## src/rtl/wgt_pkg.sv

```systemverilog
// Shared types and per-layer sizing for the weight SRAM streamer.
package wgt_pkg;

    typedef enum logic [1:0] {
        IDLE  = 2'd0,
        BURST = 2'd1,
        DRAIN = 2'd2
    } state_t;

    localparam int WGT_WIDTH = 16;
    localparam int WGT_DEPTH = 10;

    localparam int L0_WIDTH = 16;
    localparam int L0_DEPTH = 10;
    localparam int L1_WIDTH = 16;
    localparam int L1_DEPTH = 24;

endpackage

```

## src/rtl/wgt_sram_core.sv

```systemverilog
// Single-port-write, registered-read weight array; no reset so it maps to block RAM.
module wgt_sram_core #(
    parameter int WIDTH = 16,
    parameter int DEPTH = 10,
    localparam int AW = $clog2(DEPTH)
) (
    input  logic             clk,
    input  logic             wen,
    input  logic [AW-1:0]    waddr,
    input  logic [WIDTH-1:0] wdata,
    input  logic             ren,
    input  logic [AW-1:0]    raddr,
    output logic [WIDTH-1:0] rdata
);

    logic [WIDTH-1:0] mem [DEPTH];

    // Read-first: a same-cycle write is only visible to later reads.
    always_ff @(posedge clk) begin
        if (wen) mem[waddr] <= wdata;
        if (ren) rdata <= mem[raddr];
    end

endmodule

```

## src/rtl/wgt_sram_stream.sv

```systemverilog
// Weight store with random port, sequential load port and wrapping burst reader.
module wgt_sram_stream
    import wgt_pkg::*;
#(
    parameter int WIDTH = WGT_WIDTH,
    parameter int DEPTH = WGT_DEPTH,
    localparam int AW = $clog2(DEPTH),
    localparam int LW = AW + 1
) (
    input  logic             clk,
    input  logic             rst,
    input  logic             we,
    input  logic [AW-1:0]    addr,
    input  logic [WIDTH-1:0] data,
    input  logic             ld_valid,
    input  logic [WIDTH-1:0] ld_data,
    input  logic             ld_clr,
    output logic             ld_full,
    input  logic             rd_start,
    input  logic [AW-1:0]    rd_base,
    input  logic [LW-1:0]    rd_len,
    output logic [WIDTH-1:0] q,
    output logic             q_valid,
    output logic             q_last,
    output logic             busy,
    output logic             err
);

    localparam logic [LW-1:0] DEPTH_L = LW'(DEPTH);
    localparam logic [AW-1:0] LAST_A  = AW'(DEPTH - 1);

    state_t           state;
    logic [AW-1:0]    rd_ptr;
    logic [AW-1:0]    ld_ptr;
    logic [LW-1:0]    cnt;
    logic             q_ok;
    logic [WIDTH-1:0] core_q;

    logic             idle;
    logic             in_burst;
    logic             ld_act;
    logic             ld_ok;
    logic             addr_ok;
    logic             we_ok;
    logic             rd_ok;
    logic             bad;
    logic             wen;
    logic             ren;
    logic [AW-1:0]    waddr;
    logic [AW-1:0]    raddr;
    logic [WIDTH-1:0] wdata;

    assign idle     = (state == IDLE);
    assign in_burst = (state == BURST);
    assign ld_act   = ld_valid && !ld_clr;
    assign ld_ok    = ld_act && !ld_full;
    assign addr_ok  = {1'b0, addr} < DEPTH_L;
    assign we_ok    = we && idle && addr_ok && !ld_act;
    assign rd_ok    = rd_start && idle && (rd_len != '0)
                    && (rd_len <= DEPTH_L)
                    && ({1'b0, rd_base} < DEPTH_L);
    assign bad      = (ld_act && ld_full)
                    || (we && !we_ok)
                    || (rd_start && idle && !rd_ok);

    // The load port owns the write port whenever it is active.
    assign wen   = ld_ok || we_ok;
    assign waddr = ld_ok ? ld_ptr : addr;
    assign wdata = ld_ok ? ld_data : data;
    assign ren   = in_burst || (idle && !we && addr_ok);
    assign raddr = in_burst ? rd_ptr : addr;

    // q_ok masks the unreset RAM output until a real read lands.
    assign q = q_ok ? core_q : '0;

    wgt_sram_core #(
        .WIDTH (WIDTH),
        .DEPTH (DEPTH)
    ) u_core (
        .clk   (clk),
        .wen   (wen),
        .waddr (waddr),
        .wdata (wdata),
        .ren   (ren),
        .raddr (raddr),
        .rdata (core_q)
    );

    always_ff @(posedge clk) begin
        if (rst) begin
            state   <= IDLE;
            rd_ptr  <= '0;
            cnt     <= '0;
            ld_ptr  <= '0;
            ld_full <= 1'b0;
            q_ok    <= 1'b0;
            q_valid <= 1'b0;
            q_last  <= 1'b0;
            busy    <= 1'b0;
            err     <= 1'b0;
        end else begin
            err     <= bad;
            q_valid <= in_burst;
            q_last  <= in_burst && (cnt == LW'(1));
            if (ren) q_ok <= 1'b1;

            if (ld_clr) begin
                ld_ptr  <= '0;
                ld_full <= 1'b0;
            end else if (ld_ok) begin
                if (ld_ptr == LAST_A) begin
                    ld_ptr  <= '0;
                    ld_full <= 1'b1;
                end else begin
                    ld_ptr <= ld_ptr + AW'(1);
                end
            end

            unique case (state)
                IDLE: begin
                    if (rd_ok) begin
                        state  <= BURST;
                        busy   <= 1'b1;
                        rd_ptr <= rd_base;
                        cnt    <= rd_len;
                    end
                end
                BURST: begin
                    rd_ptr <= (rd_ptr == LAST_A) ? '0 : rd_ptr + AW'(1);
                    cnt    <= cnt - LW'(1);
                    if (cnt == LW'(1)) state <= DRAIN;
                end
                DRAIN: begin
                    state <= IDLE;
                    busy  <= 1'b0;
                end
                default: begin
                    state <= IDLE;
                    busy  <= 1'b0;
                end
            endcase
        end
    end

endmodule

```

## config.mk

```make
export PLATFORM = ihp-sg13g2
export DESIGN_NAME = wgt_sram_stream
export DESIGN_NICKNAME = d
export VERILOG_FILES = /design/src/rtl/wgt_pkg.sv /design/src/rtl/wgt_sram_core.sv /design/src/rtl/wgt_sram_stream.sv
export SDC_FILE = /design/constraint.sdc
export NUM_CORES = 1
export LEC_CHECK = 0
export BUFFER_PORTS_ARGS = -buffer_cell sg13g2_buf_4
export CAP_MARGIN = 0
export CORE_ASPECT_RATIO = 0.7
export CORE_MARGIN = 20
export CORE_UTILIZATION = 30
export CTS_CLUSTER_DIAMETER = 200
export DETAILED_ROUTE_END_ITERATION = 8
export PLACE_DENSITY_LB_ADDON = 0.08
export SYNTH_ARGS = -nofsm -noshare
export SYNTH_HDL_FRONTEND = slang
export SYNTH_SLANG_ARGS = --single-unit
```

## constraint.sdc

```tcl
create_clock -name clk -period 1.9 [get_ports clk]
set_input_delay 0.475 -clock clk [delete_from_list [all_inputs] [get_ports clk]]
set_output_delay 0.475 -clock clk [all_outputs]
set_load 0.02 [all_outputs]
```

==> run_results.csv, run 1 <==
group,metric,value,unit
run_status,outcome,"finished with violations",
run_status,violations,"fanout limit",
hold_path,hp-class,"reg2reg",
worst_setup_path,worstSetupPathType,"reg2reg",
clock_network,clock-root-buffer,"buf_16",
yosys,synthesis.area,0.0181,mm^2
sta,fmax,594,MHz
power_and_ir_drop,power.density,619,mW/mm^2
detailed_routing,routed_wl,39800,um
floorplan,fp.dieW,334,um
yosys,avgSynthCellArea,20.3,um^2
detailed_routing,wl_per_cell,32.0,um
clock_network,clkSinkCount,197,
worst_setup_path,crit_path_top_delay_cell,"and4_2",
sta,whs,0.300,ns
sta,timing.final.ws_setup,0.216,ns
detailed_routing,route.vias.total,6800,
yosys,syn_inst,894,
power_and_ir_drop,power,14.2,mW
global_route,grt_overflow,0,
sta,drv_fanout,1,
clock_network,cts_setup_buffers,0,
sta,rsz0062_at_grt,"no",
clock_network,clock_latency,0.30,ns
yosys,yosys.area_share.xor_xnor,0.00321,
run,cap_violations,0,
worst_setup_path,cp-start-kind,"flop",
clock_network,path_clk_slew,0.02,ns
power_and_ir_drop,vdd_drop_max,12.7,mV
power_and_ir_drop,pwr-share-seq,0.520,
worst_setup_path,cp_cell_sequence,"buf_1, nor2_1, and4_2, a22oi_1, nor2_2, nand2_1, buf_2, mux2_1",
power_and_ir_drop,leakage,2400,nW
clock_network,cts_tree,"built",
sta,finalHoldViolations,0,
layout,fill_cells,3617,
placement,gp_congestion,0.464,
yosys,ys_seq_elements,197,
placement,dp_slack,-0.00426,ns
clock_network,cts-resized-gates,0,
worst_setup_path,slowest_delay,0.25,ns
detailed_routing,dr.pass1.iters,4,
layout,area_growth,26.7,%
worst_setup_path,worst_ep_required_time,2.08,ns
placement,numPortBuffers,71,
yosys,synth_comb_area_leader,"multiplexers",
sta,fin_skew,0.00914,ns
yosys,seq_area_frac_synth,0.533,
sta,maxSlewHeadroom,0.849,
sta,setup-tns-final,0,ns
global_route,track_usage,0.0647,
detailed_routing,ant_nets,0,
layout,drive_gt1_frac,0.161,
floorplan,tap_cells,0,
power_and_ir_drop,p_int,11.7,mW
yosys,yosysWarnings,1,
floorplan,start_util,0.308,
layout,diodes,0,
detailed_routing,drc,0,
sta,setup_viol,0,
sta,final_max_slew_viol_count,0,
power_and_ir_drop,p_switching,2.55,mW
power_and_ir_drop,power_frac_comb,0.110,
worst_setup_path,cp_top_family,"simple AND/OR/NAND/NOR gates",
worst_setup_path,crit_fanout,6,
global_route,grt_pass1_vias,7679,
floorplan,io_pins,72,
clock_network,htreeDepth,5,
worst_setup_path,arrival,1.86,ns
yosys,yosys.area_share.simple,0.136,
floorplan,die-area,0.0819,mm^2
sta,tightest_slew,0.377,ns
yosys,synth-compound-area-share,0.0516,
worst_setup_path,critPathBufInv,2,
layout,nNetsFinal,1292,
detailed_routing,drt_iter0_drc,210,
global_route,grt_pass1_wl,58700,um
placement,dp_hpwl,31000,um
floorplan,fp.dieH,246,um
detailed_routing,viasPerCell,5.47,
clock_network,cts_made_buffers,49,
worst_setup_path,endpoint_kind,"flop",
power_and_ir_drop,power.share.clock,0.371,
floorplan,core.rowCount,53,
clock_network,clock_path_buffers,3,
power_and_ir_drop,swShare,0.180,
sta,finalCriticalPeriod,1.68,ns
global_route,grt_max_degree,17,
floorplan,coreArea,0.0588,mm^2
clock_network,hold_buffers,0,
yosys,ys_types,36,
sta,fin_crit_sh,0.886,
yosys,muxShareOfSynthArea,0.214,
global_route,antenna_found_initial,0,
[layout make-up]
cell class	instances	area, um^2	share of cell area
clock buffer	49	2220	0.0969
multi-input combinational	601	7340	0.320
inverter	11	59.9	0.00261
clock inverter	5	27.2	0.00119
sequential	197	9650	0.421
timing repair buffer	184	2220	0.0966
tie	197	1430	0.0623
[kinds of logic after synthesis]
| kind of cell | Yosys count |
|---|---|
| flip-flops | 197 |
| other | 1 |
| buffers and inverters | 95 |
| AO/OA/AOI/OAI | 97 |
| XOR/XNOR | 4 |
| multiplexers | 208 |
| AND/OR/NAND/NOR | 292 |
[flip-flops by register name, indices dropped and copies added (netlist names)]
| register | flops |
|---|---|
| busy | 1 |
| cnt | 5 |
| err | 1 |
| ld_full | 1 |
| ld_ptr | 4 |
| q_last | 1 |
| q_ok | 1 |
| q_valid | 1 |
| rd_ptr | 4 |
| state | 2 |
| u_core.mem | 160 |
| u_core.rdata | 16 |
[routing by layer]
| metal | wire, um | track usage | share of wire | up-vias |
|---|---|---|---|---|
| Metal5 | 0 | 0 | 0 | - |
| Metal3 | 21500 | 0.129 | 0.54 | 14 |
| Metal2 | 18300 | 0.129 | 0.46 | 3040 |
| Metal1 | - | - | - | 3746 |
| Metal4 | 26 | 0 | 0.00065 | 0 |
[worst min-delay path: stages, from the launching register on]
cell and delay, ns:
dfrbpq_1 0.16, inv_1 0.04, a22oi_1 0.06
[synth_stat cells]
| cell | instances | area [um^2] |
|---|---|---|
| dfrbpq_1 | 197 | 9650 |
| mux2_1 | 190 | 3450 |
| nand2_1 | 81 | 588 |
| nand3_1 | 59 | 535 |
| nor2_1 | 56 | 406 |
| o21ai_1 | 56 | 508 |
| and2_1 | 32 | 290 |
| buf_1 | 29 | 210 |
| buf_2 | 24 | 218 |
| a22oi_1 | 19 | 206 |
| a21oi_1 | 18 | 163 |
| buf_8 | 16 | 377 |
| buf_4 | 14 | 203 |
| mux2_2 | 14 | 279 |
| nor2b_1 | 14 | 127 |
| nor3_1 | 14 | 127 |
| inv_1 | 11 | 59.9 |
| nand2b_1 | 10 | 90.7 |
| or2_1 | 6 | 54.4 |
| mux4_1 | 4 | 152 |
| or3_1 | 4 | 50.8 |
| xnor2_1 | 4 | 58.1 |
| a221oi_1 | 3 | 43.5 |
| nor2_2 | 3 | 32.7 |
| and3_1 | 2 | 25.4 |
| nand3b_1 | 2 | 25.4 |
| nor4_1 | 2 | 21.8 |
| or4_1 | 2 | 29.0 |
| a21o_1 | 1 | 12.7 |
| and4_2 | 1 | 16.3 |
| buf_16 | 1 | 45.4 |
| nand2_2 | 1 | 10.9 |
| nand2b_2 | 1 | 14.5 |
| nand4_1 | 1 | 10.9 |
| nor2b_2 | 1 | 12.7 |
| tiehi | 1 | 7.26 |
[through the flow]
step,instances,instance area [um^2],util
finish,1244,22900,0.391
global route,1244,22900,0.391
CTS,1244,22900,0.391
detailed placement,1190,20700,0.352
global placement,1190,20700,0.352
floorplan,1090,19500,-
[layout by cell type, fill, tap and decap left out]
cell and instances:
dfrbpq_1 197, mux2_2 14, and4_2 1, nand2_2 1, nor3_1 14, and2_1 32, buf_4 84, nand3_1 59
nand3b_1 2, a21oi_1 18, mux2_1 190, a221oi_1 3, or2_1 6, a21o_1 1, or3_1 4, nand2_1 81
buf_2 33, mux4_1 4, nand2b_2 1, buf_8 13, buf_1 54, a22oi_1 19, nor2b_2 1, nor2_1 56
nor4_1 2, or4_1 2, nor2b_1 14, nand2b_1 10, o21ai_1 56, inv_1 16, nor2_2 3, xnor2_1 4
nand4_1 1, tiehi 197, buf_16 49, and3_1 2
[worst paths after layout]
path / from / end / slack (ns) / depth (start not counted)
hold / removal: u_core.rdata[11] / u_core.rdata[11] / 0.30 / 2
setup reg to reg: state[0] / u_core.mem[2][15] / 0.22 / 8
setup / recovery: state[0] / u_core.mem[2][15] / 0.22 / 8
hold reg to reg: u_core.rdata[11] / u_core.rdata[11] / 0.30 / 2
[power groups by stage]
stage | clock, mW | combinational, mW | sequential (mW)
final | 5.27 | 1.56 | 7.38
after global routing | 5.51 | 1.74 | 7.47
after CTS | 5.33 | 1.59 | 7.40
after detailed placement | 0 | 1.57 | 7.44
after global placement | 0 | 1.57 | 7.44
after floorplan | 0 | 1.15 | 7.26
Note: power is estimated with default switching activity, not from simulation.
==> run 2: changes to the inputs <==
- CORE_UTILIZATION: 30 -> 55
- MAX_ROUTING_LAYER: not set -> Metal4
==> run 2 against run 1 <==
The run still ends with fanout limit unresolved. Via count rose by 2.8%. Largest cell class unchanged. Cell area fell by 3.7%. Critical path depth did not move. Critical path type unchanged. Largest power group unchanged.
==> run_results.csv, run 2 (synthesis results as in run 1) <==
group,metric,value,unit
sta,final_max_slew_viol_count,0,
detailed_routing,route.metal4.wl,553,um
clock_network,cts_made_buffers,49,
power_and_ir_drop,leakage,768,nW
detailed_routing,viasPerCell,5.63,
worst_setup_path,r2r_setup_slack,0.24,ns
floorplan,tap_cells,0,
floorplan,core.rowCount,39,
detailed_routing,wl_metal2,17500,um
detailed_routing,drc,0,
clock_network,cts-resized-gates,0,
sta,timing.final.ws_setup,0.242,ns
hold_path,hp-class,"in2reg",
detailed_routing,routed_wl,35600,um
detailed_routing,route.vias.total,6987,
placement,numPortBuffers,71,
run_status,outcome,"finished with violations",
floorplan,start_util,0.568,
sta,finalHoldViolations,0,
floorplan,io_pins,72,
floorplan,fp.dieH,192,um
floorplan,die-area,0.0493,mm^2
worst_setup_path,r2r-end,"u_core.rdata[5]",
worst_setup_path,reg2reg_from,"state[1]",
floorplan,coreArea,0.0319,mm^2
run_status,violations,"fanout limit",
layout,fin_area,0.0221,mm^2
worst_setup_path,reg2reg_depth,8,
layout,nNetsFinal,1290,
clock_network,clock_latency,0.38,ns
power_and_ir_drop,vdd_drop_max,6.37,mV
global_route,grt_pass1_vias,7637,
detailed_routing,drt_iter0_drc,352,
clock_network,clock-root-buffer,"buf_8",
run,cap_violations,0,
sta,maxSlewHeadroom,0.834,
placement,dp_hpwl,27100,um
clock_network,cts_tree,"built",
detailed_routing,ant_nets,0,
worst_setup_path,cp-start-kind,"flop",
layout,regMostFlops,"u_core.mem",
global_route,grt_max_degree,17,
layout,drive_gt1_frac,0.155,
clock_network,clkSinkCount,197,
hold_path,min_from,"ld_clr",
worst_setup_path,cp_cell_sequence,"nand2b_1, mux2_1, buf_1, buf_1, nand2_1, nand3_1, nand3_1, o21ai_1",
layout,area_growth,22.0,%
clock_network,cts_setup_buffers,0,
layout,instances_no_fill,1242,
sta,fin_skew,0.00767,ns
placement,placed_cells,1188,
clock_network,hold_buffers,0,
sta,tightest_slew,0.416,ns
worst_setup_path,endpoint,"u_core.rdata[5]",
layout,reg_top3,"u_core.mem x160, u_core.rdata x16, cnt x5",
worst_setup_path,worst_ep_required_time,2.15,ns
detailed_routing,wl_per_cell,28.7,um
sta,fmax,603,MHz
worst_setup_path,slowest_delay,0.40,ns
sta,fin_crit_sh,0.872,
global_route,antenna_found_initial,0,
detailed_routing,wl_metal3,17600,um
clock_network,path_clk_slew,0.03,ns
clock_network,clock_path_buffers,3,
worst_setup_path,worstSetupPathType,"reg2reg",
sta,setup-tns-final,0,ns
floorplan,fp.dieW,257,um
layout,final_util,0.692,
placement,dp_slack,0.0514,ns
power_and_ir_drop,power,12.7,mW
placement,placed_area,0.0206,mm^2
sta,rsz0062_at_grt,"no",
global_route,grt_pass1_wl,54500,um
global_route,grt_overflow,0,
global_route,track_usage,0.136,
worst_setup_path,crit_path_top_delay_cell,"mux2_1",
power_and_ir_drop,power.density,575,mW/mm^2
worst_setup_path,crit_fanout,8,
layout,fill_cells,1473,
sta,drv_fanout,1,
worst_setup_path,cp-startpoint,"state[1]",
placement,gp_congestion,0.627,
worst_setup_path,endpoint_kind,"flop",
sta,setup_viol,0,
sta,whs,0.257,ns
layout,largest_register_ffs,160,
layout,diodes,0,
worst_setup_path,arrival,1.91,ns
layout,layout_common_cells,"dfrbpq_1 (197), tiehi (197), mux2_1 (190), nand2_1 (81), buf_4 (78)",
sta,finalCriticalPeriod,1.66,ns
clock_network,htreeDepth,5,
detailed_routing,dr.pass1.iters,4,
==> run 2: where the power goes <==
group / total [mW] / internal, mW / switching [mW]
registers: 7.39 / 7.00 / 0.388
logic: 1.53 / 0.884 / 0.643
clock network: 3.79 / 2.51 / 1.28
total: 12.7 / 10.4 / 2.31
==> run 2: layout make-up <==
cell class | count | area, um^2 | area share
flip-flops and latches | 197 | 9650 | 0.437
clock buffers | 49 | 1500 | 0.0681
clock inverters | 5 | 27.2 | 0.00123
inverters | 11 | 59.9 | 0.00271
multi-input cells | 601 | 7340 | 0.332
tie cells | 197 | 1430 | 0.0647
repair buffers | 182 | 2080 | 0.0943
==> run 2: routing by layer <==
layer   global-route usage  share of wire  up-vias
Metal5                   -              0        -
Metal4                   0          0.016        0
Metal3               0.174           0.49      104
Metal2               0.223           0.49     3139
Metal1                   -              -     3744
==> run 2: how the worst min path moves through the flow <==
stage          cells after the start  slack, ns          endpoint
2_1_floorplan                      2       0.28  u_core.rdata[11]
3_3_place_gp                       2       0.30  u_core.rdata[11]
3_5_place_dp                       2       0.30  u_core.rdata[11]
4_1_cts                            2       0.24               err
5_1_grt                            2       0.24               err
6_report                           2       0.26           ld_full
==> run 2: critical path, delay by kind of cell (launching register included) <==
family / cells / cell delay [ns]
flops: 1 / 0.18
compound gates: 1 / 0.10
mux: 1 / 0.40
simple gates: 4 / 0.48
buf+inv: 2 / 0.37
==> run 3: changes to the inputs <==
- clock period: 1.9 -> 1.91 ns (I/O delays scaled with it)
==> run 3 against run 2 <==
The flow still finishes with violations (fanout limit). Sequential share of layout area is 0.13 points lower. Power down 0.59%. Register-to-register slack worse by 0.04 ns. Cell area rose by 0.29%. Setup slack lost 0.039 ns.
==> run_results.csv, run 3 (synthesis results as in run 1) <==
group,metric,value,unit
layout,nNetsFinal,1291,
clock_network,path_clk_slew,0.03,ns
power_and_ir_drop,power.density,570,mW/mm^2
worst_setup_path,worst_ep_required_time,2.15,ns
layout,final_util,0.694,
detailed_routing,dr.pass1.iters,4,
layout,regMostFlops,"u_core.mem",
power_and_ir_drop,leakage,775,nW
detailed_routing,route.metal4.wl,490,um
layout,instances_no_fill,1243,
detailed_routing,drc,0,
floorplan,io_pins,72,
placement,gp_congestion,0.618,
layout,area_growth,22.3,%
clock_network,clock-root-buffer,"buf_8",
layout,largest_register_ffs,160,
placement,placed_cells,1189,
floorplan,core.rowCount,39,
worst_setup_path,arrival,1.95,ns
sta,finalCriticalPeriod,1.71,ns
clock_network,clkSinkCount,197,
detailed_routing,ant_nets,0,
floorplan,fp.dieH,192,um
clock_network,hold_buffers,0,
detailed_routing,highest_layer,"Metal4",
worst_setup_path,cp_top_family,"simple AND/OR/NAND/NOR gates",
placement,dp_hpwl,26700,um
worst_setup_path,critPathBufInv,1,
worst_setup_path,crit_fanout,8,
global_route,grt_pass1_vias,7610,
power_and_ir_drop,vdd_drop_max,8.78,mV
sta,fmax,586,MHz
worst_setup_path,cp_cell_sequence,"nand2b_1, mux2_1, buf_8, nor2_1, o21ai_1, nand3_1, o21ai_1",
run,cap_violations,0,
clock_network,cts_setup_buffers,0,
layout,diodes,0,
detailed_routing,viasPerCell,5.65,
floorplan,tap_cells,0,
detailed_routing,wl_metal2,16600,um
run_status,outcome,"finished with violations",
floorplan,start_util,0.568,
layout,fill_cells,1431,
run_status,violations,"fanout limit",
sta,setup-tns-final,0,ns
worst_setup_path,crit_top_cell,"o21ai_1",
global_route,grt_pass1_wl,54000,um
worst_setup_path,worstSetupPathType,"reg2reg",
detailed_routing,wl_metal3,17800,um
detailed_routing,drt_iter0_drc,336,
sta,setup_viol,0,
detailed_routing,wl_per_cell,28.1,um
clock_network,htreeDepth,5,
clock_network,clock_path_buffers,3,
sta,tightest_slew,0.303,ns
sta,timing.final.ws_setup,0.204,ns
floorplan,die-area,0.0493,mm^2
floorplan,fp.dieW,257,um
clock_network,cts_tree,"built",
layout,reg_top3,"u_core.mem x160, u_core.rdata x16, cnt x5",
placement,dp_slack,0.0549,ns
placement,numPortBuffers,71,
sta,finalHoldViolations,0,
worst_setup_path,crit_path_top_delay_cell,"mux2_1",
worst_setup_path,slowest_delay,0.36,ns
sta,fin_skew,0.00841,ns
global_route,grt_overflow,0,
clock_network,cts-resized-gates,0,
sta,maxSlewHeadroom,0.879,
detailed_routing,routed_wl,35000,um
global_route,grt_max_degree,17,
sta,fin_crit_sh,0.893,
clock_network,cts_made_buffers,49,
global_route,antenna_found_initial,0,
layout,drive_gt1_frac,0.154,
global_route,track_usage,0.134,
detailed_routing,route.vias.total,7028,
clock_network,clock_latency,0.38,ns
worst_setup_path,cp-start-kind,"flop",
floorplan,coreArea,0.0319,mm^2
sta,final_max_slew_viol_count,0,
hold_path,hp-class,"in2reg",
worst_setup_path,endpoint_kind,"flop",
sta,rsz0062_at_grt,"no",
sta,drv_fanout,1,
layout,layout_common_cells,"dfrbpq_1 (197), tiehi (197), mux2_1 (190), nand2_1 (81), buf_4 (78)",
-- run 3: changes by cell type in the layout (fill, tap and decap cells not counted), sizes merged --
cell / change
buf: +1
-- run 3: final timing paths --
kind	start	endpoint	slack, ns	depth (start not counted)
setup / recovery	state[0]	u_core.rdata[3]	0.20	7
hold / removal	ld_clr	ld_ptr[2]	0.25	2
setup reg to reg	state[0]	u_core.rdata[3]	0.20	7
hold reg to reg	busy	busy	0.31	2
-- run 3: layout make-up --
cell class / count / area [um^2] / area share
Sequential cell: 197 / 9650 / 0.435
Multi-Input combinational cell: 601 / 7340 / 0.331
Timing Repair Buffer: 183 / 2150 / 0.0969
Clock buffer: 49 / 1500 / 0.0679
Tie cell: 197 / 1430 / 0.0645
Inverter: 11 / 59.9 / 0.00270
Clock inverter: 5 / 27.2 / 0.00123
-- run 3: metrics by stage --
stage	power (mW)	cell area (um^2)	hold slack, ns
floorplan	8.38	19500	0.278
global placement	8.86	20600	0.294
detailed placement	8.90	20600	0.303
CTS	12.7	22200	0.238
global route	13.1	22200	0.229
finish	12.6	22200	0.253
-- run 3: routing by layer --
layer,vias to the layer above,GRT usage
Metal3,77,0.178
Metal4,0,0.000536
Metal2,3214,0.210
Metal5,-,-
Metal1,3737,-
-- run 3: power by group --
part	internal, mW	total, mW	switching (mW)
clock	2.49	3.77	1.27
sequential	6.96	7.34	0.381
combinational	0.884	1.52	0.637
